==> src/rtl/lsu_align_pkg.sv <==
`default_nettype none
// ============================================================================
// Module   : lsu_pkg
// Purpose  : Shared types, funct3 encodings and helper functions for the
//            lsu_align load/store front end.
// Contents : lsu_state_t  - split-access sequencer state
//            F3_*         - RISC-V load/store funct3 encodings
//            is_misaligned, nbytes, load_extend
// Revision : 1.0 - initial release
// ============================================================================
package lsu_pkg;

    typedef enum logic [0:0] {
        S_IDLE = 1'b0,
        S_BUSY = 1'b1
    } lsu_state_t;

    localparam logic [2:0] F3_B  = 3'b000;
    localparam logic [2:0] F3_H  = 3'b001;
    localparam logic [2:0] F3_W  = 3'b010;
    localparam logic [2:0] F3_BU = 3'b100;
    localparam logic [2:0] F3_HU = 3'b101;

    // Halfwords need an even address; anything with funct3[1] set is a word
    // (including the unused codes 011/110/111) and needs a 4-byte boundary.
    function automatic logic is_misaligned(input logic [2:0] f3, input logic [1:0] a);
        return ((f3[1:0] == 2'b01) && a[0]) || (f3[1] && (a != 2'b00));
    endfunction

    function automatic logic [2:0] nbytes(input logic [2:0] f3);
        if (f3[1])      return 3'd4;
        else if (f3[0]) return 3'd2;
        else            return 3'd1;
    endfunction

    // funct3[2] selects zero extension (lbu/lhu), otherwise sign extension.
    function automatic logic [31:0] load_extend(input logic [31:0] raw, input logic [2:0] f3);
        if (f3[1])
            return raw;
        else if (f3[0])
            return f3[2] ? {16'h0000, raw[15:0]} : {{16{raw[15]}}, raw[15:0]};
        else
            return f3[2] ? {24'h000000, raw[7:0]} : {{24{raw[7]}}, raw[7:0]};
    endfunction

endpackage
`default_nettype wire

==> src/rtl/lsu_align_if.sv <==
`default_nettype none
// ============================================================================
// Module   : lsu_align_if
// Purpose  : Bundles the MEM-stage request/response signals and the data RAM
//            port handled by lsu_align.
// Ports    : req_*        - request from the MEM stage
//            stall/rdata/misalign_err - response to the pipeline
//            ram_*        - byte/half/word RAM port (combinational read)
// Modports : slave  - the lsu_align side
//            master - pipeline + RAM side
// Revision : 1.0 - initial release
// ============================================================================
interface lsu_align_if #(
    parameter int ADDR_W = 12
);
    logic              req_valid;
    logic              req_we;
    logic [2:0]        req_funct3;
    logic [ADDR_W-1:0] req_addr;
    logic [31:0]       req_wdata;
    logic              stall;
    logic [31:0]       rdata;
    logic              misalign_err;
    logic              ram_we;
    logic [2:0]        ram_mode;
    logic [ADDR_W-1:0] ram_addr;
    logic [31:0]       ram_din;
    logic [31:0]       ram_dout;

    modport slave (
        input  req_valid, req_we, req_funct3, req_addr, req_wdata, ram_dout,
        output stall, rdata, misalign_err, ram_we, ram_mode, ram_addr, ram_din
    );

    modport master (
        output req_valid, req_we, req_funct3, req_addr, req_wdata, ram_dout,
        input  stall, rdata, misalign_err, ram_we, ram_mode, ram_addr, ram_din
    );
endinterface
`default_nettype wire

==> src/rtl/lsu_align.sv <==
`default_nettype none
// ============================================================================
// Module   : lsu_align
// Purpose  : Load/store front end between the MEM stage and the data RAM.
//            Aligned accesses pass straight through in the same cycle.
//            Misaligned half/word accesses are split into byte accesses in
//            ascending address order while the pipeline is stalled; loads are
//            reassembled little-endian and sign/zero extended.
// Ports    : clk  - clock
//            rst  - synchronous active-high reset
//            bus  - lsu_align_if.slave (request, response and RAM port)
// Params   : ADDR_W           - byte address width
//            ALLOW_MISALIGNED - 1: split misaligned accesses,
//                               0: suppress them and pulse misalign_err
// Revision : 1.0 - initial release
// ============================================================================
module lsu_align
    import lsu_pkg::*;
#(
    parameter int ADDR_W           = 12,
    parameter bit ALLOW_MISALIGNED = 1'b1
) (
    input  wire logic      clk,
    input  wire logic      rst,
    lsu_align_if.slave     bus
);

    // ------------------------------------------------------------------
    // Registered state
    // ------------------------------------------------------------------
    lsu_state_t        r_state;
    logic [1:0]        r_idx;
    logic [23:0]       r_lbuf;
    logic [ADDR_W-1:0] r_addr;
    logic [2:0]        r_f3;
    logic              r_we;
    logic [31:0]       r_wdata;

    // ------------------------------------------------------------------
    // Combinational signals
    // ------------------------------------------------------------------
    lsu_state_t        w_next_state;
    logic [1:0]        w_next_idx;
    logic [23:0]       w_next_lbuf;
    logic              w_capture;
    logic              w_req_mis;
    logic              w_last;
    logic [7:0]        w_wbyte;
    logic [31:0]       w_raw;

    logic              w_stall;
    logic [31:0]       w_rdata;
    logic              w_misalign_err;
    logic              w_ram_we;
    logic [2:0]        w_ram_mode;
    logic [ADDR_W-1:0] w_ram_addr;
    logic [31:0]       w_ram_din;

    assign w_req_mis = is_misaligned(bus.req_funct3, bus.req_addr[1:0]);
    assign w_last    = ({1'b0, r_idx} == (nbytes(r_f3) - 3'd1));
    assign w_wbyte   = r_wdata[{r_idx, 3'b000} +: 8];

    // Final byte arrives combinationally from the RAM; earlier bytes are
    // held in the load buffer.
    assign w_raw = r_f3[1] ? {bus.ram_dout[7:0], r_lbuf}
                           : {16'h0000, bus.ram_dout[7:0], r_lbuf[7:0]};

    // ------------------------------------------------------------------
    // State register
    // ------------------------------------------------------------------
    always_ff @(posedge clk) begin
        if (rst) begin
            r_state <= S_IDLE;
            r_idx   <= 2'd0;
            r_lbuf  <= 24'h000000;
            r_addr  <= '0;
            r_f3    <= 3'b000;
            r_we    <= 1'b0;
            r_wdata <= 32'h0000_0000;
        end else begin
            r_state <= w_next_state;
            r_idx   <= w_next_idx;
            r_lbuf  <= w_next_lbuf;
            if (w_capture) begin
                r_addr  <= bus.req_addr;
                r_f3    <= bus.req_funct3;
                r_we    <= bus.req_we;
                r_wdata <= bus.req_wdata;
            end
        end
    end

    // ------------------------------------------------------------------
    // Next state and outputs
    // ------------------------------------------------------------------
    always_comb begin
        w_next_state   = r_state;
        w_next_idx     = r_idx;
        w_next_lbuf    = r_lbuf;
        w_capture      = 1'b0;
        w_stall        = 1'b0;
        w_rdata        = 32'h0000_0000;
        w_misalign_err = 1'b0;
        w_ram_we       = 1'b0;
        w_ram_mode     = bus.req_funct3;
        w_ram_addr     = bus.req_addr;
        w_ram_din      = bus.req_wdata;

        case (r_state)
            S_IDLE: begin
                if (bus.req_valid) begin
                    if (!w_req_mis) begin
                        w_ram_we = bus.req_we;
                        w_rdata  = bus.req_we ? 32'h0000_0000 : bus.ram_dout;
                    end else if (ALLOW_MISALIGNED) begin
                        // Byte 0 goes out in the request cycle itself.
                        w_capture    = 1'b1;
                        w_ram_we     = bus.req_we;
                        w_ram_mode   = bus.req_we ? F3_B : F3_BU;
                        w_ram_din    = {24'h000000, bus.req_wdata[7:0]};
                        w_stall      = 1'b1;
                        w_next_lbuf  = {r_lbuf[23:8], bus.ram_dout[7:0]};
                        w_next_idx   = 2'd1;
                        w_next_state = S_BUSY;
                    end else begin
                        w_misalign_err = 1'b1;
                    end
                end
            end

            S_BUSY: begin
                // Request inputs are ignored here; only captured values drive
                // the RAM. Address wraps naturally at ADDR_W bits.
                w_ram_we   = r_we;
                w_ram_mode = r_we ? F3_B : F3_BU;
                w_ram_addr = r_addr + ADDR_W'(r_idx);
                w_ram_din  = {24'h000000, w_wbyte};
                if (!w_last) begin
                    w_stall = 1'b1;
                    case (r_idx)
                        2'd1:    w_next_lbuf[15:8]  = bus.ram_dout[7:0];
                        2'd2:    w_next_lbuf[23:16] = bus.ram_dout[7:0];
                        default: w_next_lbuf[7:0]   = bus.ram_dout[7:0];
                    endcase
                    w_next_idx = r_idx + 2'd1;
                end else begin
                    w_rdata      = r_we ? 32'h0000_0000 : load_extend(w_raw, r_f3);
                    w_next_idx   = 2'd0;
                    w_next_state = S_IDLE;
                end
            end

            default: begin
                w_next_state = S_IDLE;
                w_next_idx   = 2'd0;
            end
        endcase

        // An access interrupted by reset must not commit the byte that is
        // on the bus during the reset cycle.
        if (rst) begin
            w_ram_we       = 1'b0;
            w_misalign_err = 1'b0;
        end
    end

    assign bus.stall        = w_stall;
    assign bus.rdata        = w_rdata;
    assign bus.misalign_err = w_misalign_err;
    assign bus.ram_we       = w_ram_we;
    assign bus.ram_mode     = w_ram_mode;
    assign bus.ram_addr     = w_ram_addr;
    assign bus.ram_din      = w_ram_din;

endmodule
`default_nettype wire

==> src/flat_wrapper.sv <==
// flat-port wrapper written by rule: the top's interface ports become plain ports
module lsu_align_flat import lsu_pkg::*;
#(
    parameter int ADDR_W           = 12,
    parameter bit ALLOW_MISALIGNED = 1'b1
)
  (clk, rst, bus_req_valid, bus_req_we, bus_req_funct3, bus_req_addr, bus_req_wdata, bus_ram_dout, bus_stall, bus_rdata, bus_misalign_err, bus_ram_we, bus_ram_mode, bus_ram_addr, bus_ram_din);
  lsu_align_if #(.ADDR_W(ADDR_W)) bus_i ();
  input  wire logic clk;
  input  wire logic rst;
  input wire logic [$bits(bus_i.req_valid)-1:0] bus_req_valid;
  input wire logic [$bits(bus_i.req_we)-1:0] bus_req_we;
  input wire logic [$bits(bus_i.req_funct3)-1:0] bus_req_funct3;
  input wire logic [$bits(bus_i.req_addr)-1:0] bus_req_addr;
  input wire logic [$bits(bus_i.req_wdata)-1:0] bus_req_wdata;
  input wire logic [$bits(bus_i.ram_dout)-1:0] bus_ram_dout;
  output wire logic [$bits(bus_i.stall)-1:0] bus_stall;
  output wire logic [$bits(bus_i.rdata)-1:0] bus_rdata;
  output wire logic [$bits(bus_i.misalign_err)-1:0] bus_misalign_err;
  output wire logic [$bits(bus_i.ram_we)-1:0] bus_ram_we;
  output wire logic [$bits(bus_i.ram_mode)-1:0] bus_ram_mode;
  output wire logic [$bits(bus_i.ram_addr)-1:0] bus_ram_addr;
  output wire logic [$bits(bus_i.ram_din)-1:0] bus_ram_din;
  assign bus_i.req_valid = bus_req_valid;
  assign bus_i.req_we = bus_req_we;
  assign bus_i.req_funct3 = bus_req_funct3;
  assign bus_i.req_addr = bus_req_addr;
  assign bus_i.req_wdata = bus_req_wdata;
  assign bus_i.ram_dout = bus_ram_dout;
  assign bus_stall = bus_i.stall;
  assign bus_rdata = bus_i.rdata;
  assign bus_misalign_err = bus_i.misalign_err;
  assign bus_ram_we = bus_i.ram_we;
  assign bus_ram_mode = bus_i.ram_mode;
  assign bus_ram_addr = bus_i.ram_addr;
  assign bus_ram_din = bus_i.ram_din;
  lsu_align #(.ADDR_W(ADDR_W), .ALLOW_MISALIGNED(ALLOW_MISALIGNED)) u_core (.clk(clk), .rst(rst), .bus(bus_i));
endmodule
==> config.mk <==
export PLATFORM = asap7
export DESIGN_NAME = lsu_align_flat
export DESIGN_NICKNAME = d
export VERILOG_FILES = /design/src/rtl/lsu_align_pkg.sv /design/src/rtl/lsu_align_if.sv /design/src/rtl/lsu_align.sv /design/src/flat_wrapper.sv
export SDC_FILE = /design/constraint.sdc
export NUM_CORES = 1
export LEC_CHECK = 0
export BUFFER_PORTS_ARGS = -buffer_cell BUFx2_ASAP7_75t_R
export CAP_MARGIN = 10
export CORE_MARGIN = 0.75
export CORE_UTILIZATION = 57
export CORNER = BC
export DETAILED_ROUTE_END_ITERATION = 8
export GPL_ROUTABILITY_DRIVEN = 0
export PLACE_DENSITY = 0.88
export SLEW_MARGIN = 20
export SYNTH_ARGS = -nofsm -noshare
export SYNTH_HDL_FRONTEND = slang
export SYNTH_SLANG_ARGS = --single-unit
==> constraint.sdc <==
# times in ps, capacitances in fF
create_clock -name clk -period 500 [get_ports clk]
set_input_delay 50 -clock clk [delete_from_list [all_inputs] [get_ports clk]]
set_output_delay 50 -clock clk [all_outputs]
set_load 5 [all_outputs]
==> asap7_excerpts/config.mk <==
# Excerpt of asap7/config.mk
# A value set with ?= is a default, which the design's own settings replace.
export DONT_USE_CELLS          = *x1p*_ASAP7* *xp*_ASAP7*
export DONT_USE_CELLS          += SDF* ICG*
export IO_PLACER_H             ?= M4
export IO_PLACER_V             ?= M5
export PLACE_DENSITY ?= 0.60
export MIN_ROUTING_LAYER       ?= M2
export MIN_CLK_ROUTING_LAYER   ?= M4
export MAX_ROUTING_LAYER       ?= M7
==> asap7_excerpts/tech.lef <==
# Excerpt of asap7/lef/asap7_tech_1x_201209.lef
LAYER M2
  TYPE ROUTING ;
  DIRECTION HORIZONTAL ;
  WIDTH 0.018 ;
  PITCH 0.045 0.036 ;
END M2
LAYER M3
  TYPE ROUTING ;
  DIRECTION VERTICAL ;
  PITCH 0.036 ;
  WIDTH 0.018 ;
END M3
LAYER M4
  TYPE ROUTING ;
  DIRECTION HORIZONTAL ;
  PITCH 0.048 ;
  WIDTH 0.024 ;
END M4
LAYER M5
  TYPE ROUTING ;
  DIRECTION VERTICAL ;
  PITCH 0.048 ;
  WIDTH 0.024 ;
END M5
LAYER M6
  TYPE ROUTING ;
  DIRECTION HORIZONTAL ;
  PITCH 0.064 ;
  WIDTH 0.032 ;
END M6
LAYER M7
  TYPE ROUTING ;
  DIRECTION VERTICAL ;
  PITCH 0.064 ;
  WIDTH 0.032 ;
  TYPE ROUTING ;
  DIRECTION VERTICAL ;
END M7
# Excerpt of asap7/lef/asap7sc7p5t_28_R_1x_220121a.lef
SITE asap7sc7p5t
  CLASS CORE ;
  SIZE 0.054 BY 0.270 ;
END asap7sc7p5t
==> asap7_excerpts/setRC.tcl <==
# Excerpt of asap7/setRC.tcl
# kohm/um and fF/um, for estimates until the routed wires are extracted.
set_layer_rc -layer M2 -resistance 4.62311E-02 -capacitance 1.84542E-01
set_layer_rc -layer M3 -resistance 3.63251E-02 -capacitance 1.53955E-01
set_layer_rc -layer M4 -resistance 2.03083E-02 -capacitance 1.89434E-01
set_layer_rc -layer M5 -resistance 1.93005E-02 -capacitance 1.71593E-01
set_layer_rc -layer M6 -resistance 1.18619E-02 -capacitance 1.76146E-01
set_layer_rc -layer M7 -resistance 1.25311E-02 -capacitance 1.47030E-01
set_wire_rc -signal -resistance 3.23151E-02 -capacitance 1.73323E-01
set_wire_rc -clock -resistance 5.13971E-02 -capacitance 1.44549E-01
==> asap7_excerpts/cells.lib <==
/* Parts of the Liberty data used for synthesis and timing (excerpt, values as in the source). It
   holds, for a selection of cell families, the type with the most total area after synthesis (run
   1). Some cells of the worst setup path after layout (run 1) are included. Delay tables are given
   for some arcs of that path, cut to the rows and columns near its slews and loads. Of an arc's
   conditions, only those that set its delay on the path are kept. All files have the units and
   conditions of the first. Other cells, attributes and tables are omitted. */
/* asap7/lib/NLDM/asap7sc7p5t_INVBUF_RVT_FF_nldm_220122.lib.gz */
library (asap7sc7p5t_INVBUF_RVT_FF_nldm_211120) {
  delay_model : table_lookup;
  capacitive_load_unit (1,ff);
  leakage_power_unit : "1pW";
  time_unit : "1ps";
  voltage_unit : "1V";
  nom_temperature : 0;
  nom_voltage : 0.77;
  operating_conditions (PVT_0P77V_0C) {
    process : 1;
    temperature : 0;
    voltage : 0.77;
  }
  lu_table_template (delay_template_7x7_x1) {
    variable_1 : input_net_transition;
    variable_2 : total_output_net_capacitance;
  }
  cell (INVx1_ASAP7_75t_R) {
    area : 0.04374;
    pin (Y) {
      direction : output;
      function : "!A";
      timing () {
        related_pin : "A";
        timing_sense : negative_unate;
        timing_type : combinational;
        cell_rise (delay_template_7x7_x1) {
          index_1 ("40, 80, 160");
          index_2 ("5.76, 11.52");
          values ( \
            "30.6086, 45.8807", \
            "41.2033, 59.6935", \
            "55.8996, 80.5968" \
          );
        }
      }
    }
    pin (A) {
      direction : input;
      capacitance : 0.683716;
      rise_capacitance : 0.683678;
      fall_capacitance : 0.683716;
    }
  }
}
/* asap7/lib/NLDM/asap7sc7p5t_OA_RVT_FF_nldm_211120.lib.gz */
library (asap7sc7p5t_OA_RVT_FF_nldm_211120) {
  lu_table_template (delay_template_7x7_x1) {
    variable_1 : input_net_transition;
    variable_2 : total_output_net_capacitance;
  }
  cell (OA211x2_ASAP7_75t_R) {
    area : 0.11664;
    leakage_power () {
      value : 109.87;
    }
    pin (Y) {
      direction : output;
      function : "(A1 * B * C) + (A2 * B * C)";
    }
    pin (A1) {
      direction : input;
      capacitance : 0.541166;
      rise_capacitance : 0.536639;
      fall_capacitance : 0.541166;
    }
    pin (A2) {
      direction : input;
      capacitance : 0.570419;
      rise_capacitance : 0.570067;
      fall_capacitance : 0.570419;
    }
    pin (B) {
      direction : input;
      capacitance : 0.437017;
      rise_capacitance : 0.437017;
      fall_capacitance : 0.430291;
    }
    pin (C) {
      direction : input;
      capacitance : 0.447261;
      rise_capacitance : 0.447261;
      fall_capacitance : 0.439142;
    }
  }
  cell (OA21x2_ASAP7_75t_R) {
    area : 0.10206;
    pin (Y) {
      direction : output;
      function : "(A1 * B) + (A2 * B)";
      timing () {
        related_pin : "A2";
        timing_sense : positive_unate;
        timing_type : combinational;
        cell_rise (delay_template_7x7_x1) {
          index_1 ("5, 10");
          index_2 ("1.44, 2.88");
          values ( \
            "15.2143, 17.7537", \
            "16.5926, 19.1316" \
          );
        }
      }
    }
    pin (A1) {
      direction : input;
      capacitance : 0.618357;
      rise_capacitance : 0.61012;
      fall_capacitance : 0.618357;
    }
    pin (A2) {
      direction : input;
      capacitance : 0.64849;
      rise_capacitance : 0.64849;
      fall_capacitance : 0.648421;
    }
    pin (B) {
      direction : input;
      capacitance : 0.636321;
      rise_capacitance : 0.636321;
      fall_capacitance : 0.629252;
    }
  }
}
/* asap7/lib/NLDM/asap7sc7p5t_SIMPLE_RVT_FF_nldm_211120.lib.gz */
library (asap7sc7p5t_SIMPLE_RVT_FF_nldm_250407) {
  lu_table_template (delay_template_7x7) {
    variable_1 : input_net_transition;
    variable_2 : total_output_net_capacitance;
  }
  cell (AND3x1_ASAP7_75t_R) {
    area : 0.08748;
    cell_leakage_power : 64.4823;
    leakage_power () {
      value : 64.4823;
    }
    pin (Y) {
      direction : output;
      function : "(A * B * C)";
    }
    pin (A) {
      direction : input;
      capacitance : 0.653322;
      rise_capacitance : 0.652422;
      fall_capacitance : 0.653322;
    }
    pin (B) {
      direction : input;
      capacitance : 0.612447;
      rise_capacitance : 0.612447;
      fall_capacitance : 0.601276;
    }
    pin (C) {
      direction : input;
      capacitance : 0.645417;
      rise_capacitance : 0.645417;
      fall_capacitance : 0.633478;
    }
  }
  cell (FAx1_ASAP7_75t_R) {
    area : 0.20412;
    pin (CON) {
      direction : output;
      function : "(!A * !B) + (!A * !CI) + (!B * !CI)";
      timing () {
        related_pin : "CI";
        timing_sense : negative_unate;
        timing_type : combinational;
        when : "(A * !B)";
        cell_fall (delay_template_7x7) {
          index_1 ("20, 40, 80, 160");
          index_2 ("1.44, 2.88, 5.76");
          values ( \
            "18.5059, 24.4997, 36.3204", \
            "23.4233, 30.4684, 42.4802", \
            "29.6151, 38.8998, 53.9053", \
            "37.2975, 49.3791, 69.267" \
          );
        }
      }
    }
    pin (SN) {
      direction : output;
      function : "(A * B * !CI) + (A * !B * CI) + (!A * B * CI) + (!A * !B * !CI)";
    }
    pin (A) {
      direction : input;
      capacitance : 2.04328;
      rise_capacitance : 2.04328;
      fall_capacitance : 2.0414;
    }
    pin (B) {
      direction : input;
      capacitance : 2.24198;
      rise_capacitance : 2.23871;
      fall_capacitance : 2.24198;
    }
    pin (CI) {
      direction : input;
      capacitance : 1.65129;
      rise_capacitance : 1.64904;
      fall_capacitance : 1.65129;
    }
  }
  cell (NAND2x1_ASAP7_75t_R) {
    area : 0.08748;
    cell_leakage_power : 73.0228;
    leakage_power () {
      value : 73.0228;
    }
    pin (Y) {
      direction : output;
      function : "(!A) + (!B)";
    }
    pin (A) {
      direction : input;
      capacitance : 1.07898;
      rise_capacitance : 1.07898;
      fall_capacitance : 1.04531;
    }
    pin (B) {
      direction : input;
      capacitance : 1.08055;
      rise_capacitance : 1.07894;
      fall_capacitance : 1.08055;
    }
  }
  cell (OR4x1_ASAP7_75t_R) {
    area : 0.10206;
    pin (Y) {
      direction : output;
      function : "(A) + (B) + (C) + (D)";
      timing () {
        related_pin : "D";
        timing_sense : positive_unate;
        timing_type : combinational;
        cell_fall (delay_template_7x7) {
          index_1 ("40, 80, 160");
          index_2 ("2.88, 5.76");
          values ( \
            "37.8695, 45.8455", \
            "41.473, 49.6212", \
            "47.7187, 56.1561" \
          );
        }
      }
    }
    pin (A) {
      direction : input;
      capacitance : 0.65693;
      rise_capacitance : 0.65693;
      fall_capacitance : 0.65538;
    }
    pin (B) {
      direction : input;
      capacitance : 0.613645;
      rise_capacitance : 0.602144;
      fall_capacitance : 0.613645;
    }
    pin (C) {
      direction : input;
      capacitance : 0.612334;
      rise_capacitance : 0.599666;
      fall_capacitance : 0.612334;
    }
    pin (D) {
      direction : input;
      capacitance : 0.630443;
      rise_capacitance : 0.61667;
      fall_capacitance : 0.630443;
    }
  }
}
/* asap7/lib/NLDM/asap7sc7p5t_SEQ_RVT_FF_nldm_220123.lib */
library (asap7sc7p5t_SEQ_RVT_FF_nldm_220123) {
  lu_table_template (delay_template_7x7) {
    variable_1 : input_net_transition;
    variable_2 : total_output_net_capacitance;
  }
  cell (DFFHQNx1_ASAP7_75t_R) {
    area : 0.2916;
    leakage_power () {
      value : 150.698;
    }
    pin (QN) {
      direction : output;
      function : "IQN";
      timing () {
        related_pin : "CLK";
        timing_sense : non_unate;
        timing_type : rising_edge;
        cell_fall (delay_template_7x7) {
          index_1 ("10, 20");
          index_2 ("2.88, 5.76, 11.52");
          values ( \
            "43.095, 51.954, 66.7169", \
            "45.8049, 54.6668, 69.46" \
          );
        }
      }
    }
    pin (CLK) {
      direction : input;
      capacitance : 0.52201;
      rise_capacitance : 0.517449;
      fall_capacitance : 0.52201;
    }
    pin (D) {
      direction : input;
      capacitance : 0.62135;
      rise_capacitance : 0.62135;
      fall_capacitance : 0.619256;
    }
    ff (IQN,IQNN) {
      clocked_on : "CLK";
      next_state : "!D";
    }
  }
}
* The excerpt's cells in the synthesized netlist (run 1)
** Cells by type
- DFFHQNx1 :: number 75, area 21.870 sq um
- OA211x2 :: number 89, area 10.381 sq um
- NAND2x1 :: number 80, area 6.998 sq um
- AND3x1 :: number 36, area 3.149 sq um
- OA21x2 :: number 14, area 1.429 sq um
- INVx1 :: number 32, area 1.400 sq um
- OR4x1 :: number 3, area 0.306 sq um
- FAx1 :: number 1, area 0.204 sq um
- types not in the excerpt (30) :: number 202, area 22.162 sq um
- all cells :: number 532, area 67.899 sq um

* Slew, load and delay along the final worst setup path (run 1)
Extracted parasitics: loads include the wires, and delays are computed at the effective capacitance, not at the whole load.
** Start of the path
- Path kind :: register to output
- Launch clock arrival :: 46.4 ps
** Arc by arc
- DFFHQNx1 :: pins CLK->QN, edges rise->fall, input wire delay 0.0 ps, input transition 17.6 ps, fanout 14, output load 11.36 fF, cell delay 67.8 ps
- INVx1 :: pins A->Y, edges fall->rise, input wire delay 0.9 ps, input transition 67.5 ps, fanout 11, output load 9.13 fF, cell delay 47.6 ps
- FAx1 :: pins CI->CON, edges rise->fall, input wire delay 1.1 ps, input transition 69.3 ps, fanout 5, output load 4.51 fF, cell delay 44.5 ps
- OR4x1 :: pins D->Y, edges fall->fall, input wire delay 0.5 ps, input transition 62.0 ps, fanout 6, output load 5.46 fF, cell delay 46.8 ps
- OR4x1 :: pins C->Y, edges fall->fall, input wire delay 0.6 ps, input transition 35.2 ps, fanout 1, output load 1.19 fF, cell delay 31.8 ps
- XOR2x2 :: pins B->Y, edges fall->rise, input wire delay 0.1 ps, input transition 12.8 ps, fanout 1, output load 0.70 fF, cell delay 24.9 ps
- OA21x2 :: pins A2->Y, edges rise->rise, input wire delay 0.1 ps, input transition 6.8 ps, fanout 1, output load 0.82 fF, cell delay 14.6 ps
- BUFx2 :: pins A->Y, edges rise->rise, input wire delay 0.1 ps, input transition 10.3 ps, fanout 1, output load 5.25 fF, cell delay 19.9 ps
** At the end point
- Arrival time :: 348.0 ps
- Data required time :: 450.0 ps
- Slack :: 102.0 ps

==> impl_results.md, run 1 <==
* Status: completed
* Fmax at 2.51 GHz
* Routed via count at 5,508
* Fillers at 584
* Die Span Y at 12.4 um
* # resized after CTS at 0
* CTS Hold Bufs at 0
* Final WL at 1520 um
* Warnings, synthesis at 1
* GRT Resource Usage Total at 11.9%
* Die width at 12.4 um
* Max VDD drop at 0.00415 V
* Post-Synthesis Cells at 532
* Clk_skew at 2.48 ps
* Initial core utilization at 57.6%
* Crit path DAT at 348 ps
* Number of global-route vias before repair at 5,145
* Register Area at 21.9 um2
* Mean Syn Cell Area at 0.128 um2
* Initial DRT Pass Iterations at 4
* Hold Slack at 10.7 ps
* Cell row count at 40
* Area occupied by multi-input gates at 40.1 um2
* Max-slew violation count at 0
* Residual DRC at 0
* CP Launch Type: register
* Setup TNS at 0 ps
* Crit Path Class: reg2out
* Setup Viol. Count Final at 0
* Worst Path Required at 450 ps
* Final net count at 742
* Final Power at 679 uW
* Relative slew slack at 43.2%
* DR vias/cell at 7.42
* Synth async-reset ratio at 0%
* Insertion delay to the later sink of the worst-skew pair at 47 ps
* Ys flop type: DFFHQNx1
* Hold WC Path Type: in2reg
* WL M2 at 536 um
* Initial DRC Count at 194
* Die area at 154 um2
* Routed Antenna Nets at 0
* M4 wire length at 189 um
* Fin. Hold Viols at 0
* Sequential share of the synthesized area at 32.2%
* Worst Path Max Fanout at 14
* Root Buffer: BUFx4
* Reg clk slew, reported paths at 18 ps
* N_diodes at 0
* Input/output buffers at 163
* First-pass GRT wire length at 2400 um
* LEAKAGE at 0.0501 uW
* PD cells at 8450 nW/um2
* HPWL Detailed at 1120 um
* Setup crit end kind: output port
* RSZ-0062 raised after global routing: false
* Largest net degree at the start of global routing at 64
* Layout cell share with drive strength beyond 1 at 52.4%
* Flip-flop and latch count after synthesis at 75
* Core footprint at 118 um2
* Worst-Margin Slew at 182 ps
* Postcts setup bufs at 0
* Clock Sink Count at 75
* CTS tree: built
* Number of library cell types mapped by synthesis at 38
* M3 WL post-DR at 715 um
* Fin crit period at 398 ps
* Period utilization at 79.6%
* Max-Cap Viols at 0
* Syn_nets at 616
* Num CTS Buffers at 9
* Post-synthesis cell area at 67.9 um2
* Grt ovf at 0
* Clk buf depth at 2
* CTS H-Tree Depth at 3
* Wire per inst at 2.05 um
* Layout area overhead at 18.3%
* Num ports at 165
==> layer usage <==
layer / vias up / track usage [%] / part of all wire (%)
M2: 2834 / 27.2 / 35
M4: 103 / 4.16 / 12
M6: 0 / 0 / 0
M3: 417 / 22.5 / 47
M5: 0 / 4.58 / 5.2
M1: 2154 / - / -
M7: - / 0 / 0
==> worst max-delay path: stages, from the launching register on <==
cell      delay, ps
DFFHQNx1         68
INVx1            48
FAx1             44
OR4x1            47
OR4x1            32
XOR2x2           25
OA21x2           15
BUFx2            20
==> registers in the layout (all words and copies together) (netlist names) <==
register / cells
u_core.r_addr: 12
u_core.r_f3: 3
u_core.r_idx: 2
u_core.r_lbuf: 24
u_core.r_state: 1
u_core.r_wdata: 32
u_core.r_we: 1
==> final timing paths <==
check,start,endpoint,slack [ps],cells after the start
setup / recovery,u_core.r_idx[1]$_SDFFE_PP0P_,bus_ram_addr[11],102,7
hold / removal,rst,u_core.r_idx[0]$_SDFFE_PP0P_,11,2
setup reg to reg,u_core.r_state$_SDFF_PP0_,u_core.r_addr[11]$_SDFFE_PP0P_,198,5
hold reg to reg,u_core.r_wdata[29]$_SDFFE_PP0P_,u_core.r_wdata[29]$_SDFFE_PP0P_,51,2
==> cells in the mapped netlist (2+ instances only) <==
cell type / n / area (um2)
OA211x2: 89 / 10.4
NAND2x1: 80 / 7.00
DFFHQNx1: 75 / 21.9
BUFx2: 38 / 2.77
AND3x1: 36 / 3.15
INVx1: 32 / 1.40
AO21x1: 24 / 2.10
OR2x2: 21 / 1.84
AO22x1: 17 / 2.23
OA21x2: 14 / 1.43
OR3x1: 13 / 1.14
OAI21x1: 11 / 1.28
AO211x2: 9 / 2.10
AO22x2: 9 / 1.31
AND2x2: 8 / 0.700
AO32x1: 8 / 0.933
BUFx3: 7 / 0.612
BUFx6f: 6 / 0.875
XOR2x2: 5 / 0.802
NOR2x1: 4 / 0.350
AOI21x1: 3 / 0.350
NAND3x1: 3 / 0.481
OR4x1: 3 / 0.306
BUFx4f: 2 / 0.233
INVx2: 2 / 0.117
==> report_power, final <==
group | internal [uW] | leakage (uW) | total [uW] | switching [uW]
logic | 107 | 0.0360 | 225 | 118
registers | 248 | 0.0122 | 267 | 18.2
clock network | 105 | 0.00183 | 188 | 82.2
==> logic make-up after synthesis <==
family | Yosys count | share of synthesized area, %
flops | 75 | 32.2
buf+inv | 87 | 8.85
compound gates | 189 | 33.8
simple gates | 172 | 23.1
other cells | 1 | 0.0644
fa+ha+maj | 1 | 0.301
xor+xnor | 7 | 1.67
==> metrics by stage <==
stage	utilization [%]	std cells	worst slack, ps	area (um2)
after global routing	68.2	742	91.4	80.3
after CTS	68.2	742	106	80.3
after floorplan	-	532	184	67.9
after detailed placement	66.4	727	160	78.2
after global placement	66.4	727	165	78.2
final	68.2	742	102	80.3
==> cell usage in the layout (no fill, tap or decap), types with 2 or more instances in the layout <==
master    instances
BUFx2           164
OA211x2          89
NAND2x1          80
DFFHQNx1         75
AND3x1           36
INVx1            32
AO21x1           24
OR2x2            21
AO22x1           17
OA21x2           14
OR3x1            13
OAI21x1          11
AO22x2            9
AO211x2           9
BUFx4             9
AND2x2            8
AO32x1            8
XOR2x2            5
BUFx3             5
NOR2x1            4
OR4x1             3
AOI21x1           3
NAND3x1           2
INVx2             2
INVx3             2
BUFx24            2
==> final cells by class <==
cell class,instances,area share [%]
Tie cell,1,0.0545
Multi-Input combinational cell,369,49.9
Tap cell,80,2.90
Clock inverter,2,0.182
Sequential cell,75,27.2
Timing Repair Buffer,168,15.3
Inverter,34,1.89
Clock buffer,13,2.47
Note: power is estimated with default switching activity, not from simulation.
==> run 2: changes to the inputs <==
--- a/config.mk
+++ b/config.mk
@@ -5,14 +5,15 @@
 export SDC_FILE = /design/constraint.sdc
 export NUM_CORES = 1
 export LEC_CHECK = 0
+export ABC_AREA = 1
 export BUFFER_PORTS_ARGS = -buffer_cell BUFx2_ASAP7_75t_R
 export CAP_MARGIN = 10
 export CORE_MARGIN = 0.75
-export CORE_UTILIZATION = 57
+export CORE_UTILIZATION = 48
 export CORNER = BC
 export DETAILED_ROUTE_END_ITERATION = 8
 export GPL_ROUTABILITY_DRIVEN = 0
-export PLACE_DENSITY = 0.88
+export PLACE_DENSITY = 0.78
 export SLEW_MARGIN = 20
 export SYNTH_ARGS = -nofsm -noshare
 export SYNTH_HDL_FRONTEND = slang
==> constraint.sdc (replaced) <==
# times in ps, capacitances in fF
create_clock -name clk -period 360 [get_ports clk]
set_input_delay 36 -clock clk [delete_from_list [all_inputs] [get_ports clk]]
set_output_delay 36 -clock clk [all_outputs]
set_load 5 [all_outputs]
==> run 2 against run 1 <==
Against the previous run:
- cell count up 16%
- via count up 6.6%
- area after synthesis increased by 4.8%
- combinational power increased by 50%
- critical endpoint is now bus_ram_addr[6]
- sequential share of layout area fell by 2.2 points
- power is 41% higher
- final area increased by 9.1%
- die area up 21%
- count of clock-buffer cells in the layout decreased by 2
- largest power group unchanged
- sequential power increased by 38%
- register-to-register slack lost 110 ps
- routed wire length increased by 0.85%
==> impl_results.md, run 2 <==
* Final WL at 1540 um
* Critical path's largest stage delay at 69 ps
* Most frequent cells in the layout: BUFx2, AOI21x1, AO21x1
* Max-slew violation count at 0
* Fillers at 751
* CP max-delay cell: DFFHQNx1
* Postcts setup bufs at 0
* Sequential Power Share at 38.4%
* Crit path cell chain: NOR2x1, FAx1, INVx1, NAND2x1, NOR2x1, INVx1, OAI21x1, AO21x1, OAI21x1, BUFx2
* Adder-cell share of the synthesized area at 0.287%
* Ys flop type: DFFHQNx1
* Input/output buffers at 163
* Xor/xnor cell area share of the yosys netlist at 1.13%
* PD cells at 10,900 nW/um2
* Initial core utilization at 49.3%
* Num CTS Buffers at 9
* Sequential share of the synthesized area at 30.7%
* Area occupied by multi-input gates at 43.3 um2
* Hold WC Path Type: in2reg
* Routed Antenna Nets at 0
* Wire per inst at 1.79 um
* Worst Path Max Fanout at 12
* DR vias/cell at 6.85
* Fin crit period at 346 ps
* Reg clk slew, reported paths at 19 ps
* Most common cell after layout, fill and taps aside: BUFx2
* Post-synthesis cell area at 71.2 um2
* Residual DRC at 0
* Setup TNS at 0 ps
* Die width at 13.7 um
* Synth async-reset ratio at 0%
* Insertion delay to the later sink of the worst-skew pair at 48 ps
* HPWL Detailed at 1150 um
* Root Buffer: BUFx4
* Status: completed
* Fmax at 2.89 GHz
* Initial DRT Pass Iterations at 3
* Layout cell share with drive strength beyond 1 at 43.8%
* Combinational share of power at 35.3%
* CTS H-Tree Depth at 3
* Top flop regs: u_core.r_wdata (32), u_core.r_lbuf (24), u_core.r_addr (12)
* Largest net degree at the start of global routing at 59
* Routed via count at 5,874
* Flip-flop and latch count after synthesis at 75
* Die area at 187 um2
* Sw Share at 35.9%
* N_diodes at 0
* Count leader, synth: AOI21x1
* Mean Syn Cell Area at 0.120 um2
* Worst Path Required at 324 ps
* Hold Slack at 2.66 ps
* Grt ovf at 0
* Largest register by flop count: u_core.r_wdata
* Number of library cell types mapped by synthesis at 32
* Clock Sink Count at 75
* Max FFs per register at 32
* Crit Path Class: reg2out
* Max-Cap Viols at 0
* LEAKAGE at 0.0522 uW
* Register Area at 21.9 um2
* Cell row count at 44
* Period utilization at 96.0%
* Clk_skew at 2.53 ps
* Layout area overhead at 23.1%
* Relative slew slack at 58.0%
* Max VDD drop at 0.00363 V
* Synth area leader: DFFHQNx1
* Post-Synthesis Cells at 592
* CP Launch Type: register
* Top-area cell type share of the netlist area at 30.7%
* Simple-gate share of the synthesized area at 18.3%
* CTS tree: built
* Commonest cells in the netlist: AOI21x1, AO21x1, DFFHQNx1
* Core footprint at 144 um2
* Num ports at 165
* Crit path DAT at 310 ps
* Initial DRC Count at 99
* GRT Resource Usage Total at 10.1%
* NetSw at 344 uW
* Clock power share at 26.3%
* Setup crit end kind: output port
* Main combinational cell family by area after synthesis: compound AO/OA/AOI/OAI gates
* Worst-Margin Slew at 134 ps
* First-pass GRT wire length at 2420 um
* Fin. Hold Viols at 0
* Die Span Y at 13.7 um
* Warnings, synthesis at 1
* Number of global-route vias before repair at 5,540
* Pint at 614 uW
* RSZ-0062 raised after global routing: false
* Most area-consuming cells after synthesis: DFFHQNx1, AOI21x1, AO21x1
* Compound-cell area share of the yosys netlist at 41.1%
* Final net count at 849
* Clk buf depth at 2
* Setup Viol. Count Final at 0
* Syn_nets at 676
[run 2: cell types whose count changed in the layout (fill, tap and decap cells not counted), sizes merged, moves of 21 or more]
| cell | previous run | this run |
|---|---|---|
| BUF | 181 | 218 |
| OAI21 | 11 | 41 |
| OR2 | 21 | 0 |
| NAND2 | 80 | 31 |
| AO22 | 26 | 0 |
| OA21 | 14 | 48 |
| OA211 | 89 | 1 |
| AND3 | 36 | 4 |
| NOR2 | 5 | 56 |
| AOI21 | 3 | 87 |
| AND2 | 8 | 46 |
| AO21 | 25 | 80 |
[run 2: timing repair]
item	4_1_cts	5_1_grt
hold buffers	22	12
setup endpoints to repair	0	3
resized for setup	0	1
hold endpoints to repair	22	12
[run 2: worst paths after layout]
kind	startpoint	endpoint	slack (ps)	depth (start not counted)
max	u_core.r_idx[0]$_SDFFE_PP0P_	bus_ram_addr[6]	14	10
min	bus_req_wdata[23]	u_core.r_wdata[23]$_SDFFE_PP0P_	3	2
max reg2reg	u_core.r_state$_SDFF_PP0_	u_core.r_lbuf[0]$_SDFFE_PP0P_	93	5
min reg2reg	u_core.r_lbuf[22]$_SDFFE_PP0P_	u_core.r_lbuf[22]$_SDFFE_PP0P_	37	1
[run 2: cell type report]
type | count | share of cell area, %
timing repair buffer | 207 | 17.5
inverter | 49 | 2.60
tap | 88 | 2.93
multi-input combinational | 422 | 49.4
clock inverter | 5 | 0.782
sequential | 75 | 25.0
tie | 1 | 0.0499
clock buffer | 11 | 1.81
[run 2: layer usage]
metal | part of all wire [%] | vias to the layer above | wire length, um | GRT usage [%]
M7 | 0 | - | 0 | 0
M5 | 6.1 | 0 | 94 | 3.89
M1 | - | 2339 | - | -
M6 | 0 | 0 | 0 | 0
M3 | 50 | 343 | 765 | 20.6
M4 | 8.7 | 115 | 134 | 3.10
M2 | 35 | 3077 | 542 | 21.6
[run 2: metrics by stage]
step	utilization (%)	setup WS [ps]	cell area [um2]	total power [uW]	std cells
finish	60.7	14.2	87.6	958	858
global placement	57.4	64.9	82.9	706	808
global route	60.7	1.20	87.6	985	858
detailed placement	57.4	61.0	82.9	709	808
floorplan	-	68.8	71.2	640	592
CTS	60.1	6.13	86.7	958	846
[run 2: cell families after synthesis]
group                    Yosys count
flip-flops                        75
buffers and inverters             94
adder cells (fa/ha/maj)            1
AND/OR/NAND/NOR                  142
AO/OA/AOI/OAI                    274
other                              1
XOR/XNOR                           5
[run 2: worst max-delay path, delay by kind of cell (launching register included)]
family                     cells  cell delay, ps
DFF                            1              69
and+or+nand+nor                3              57
buffers and inverters          3              56
AOI/OAI and AO/OA              3              41
adders and majority gates      1              37
[run 2: power groups by stage]
stage               combinational (uW)  sequential, uW  clock, uW
floorplan                          265             375          0
global placement                   327             379          0
detailed placement                 329             380          0
CTS                                335             368        255
global route                       351             369        264
finish                             338             368        252
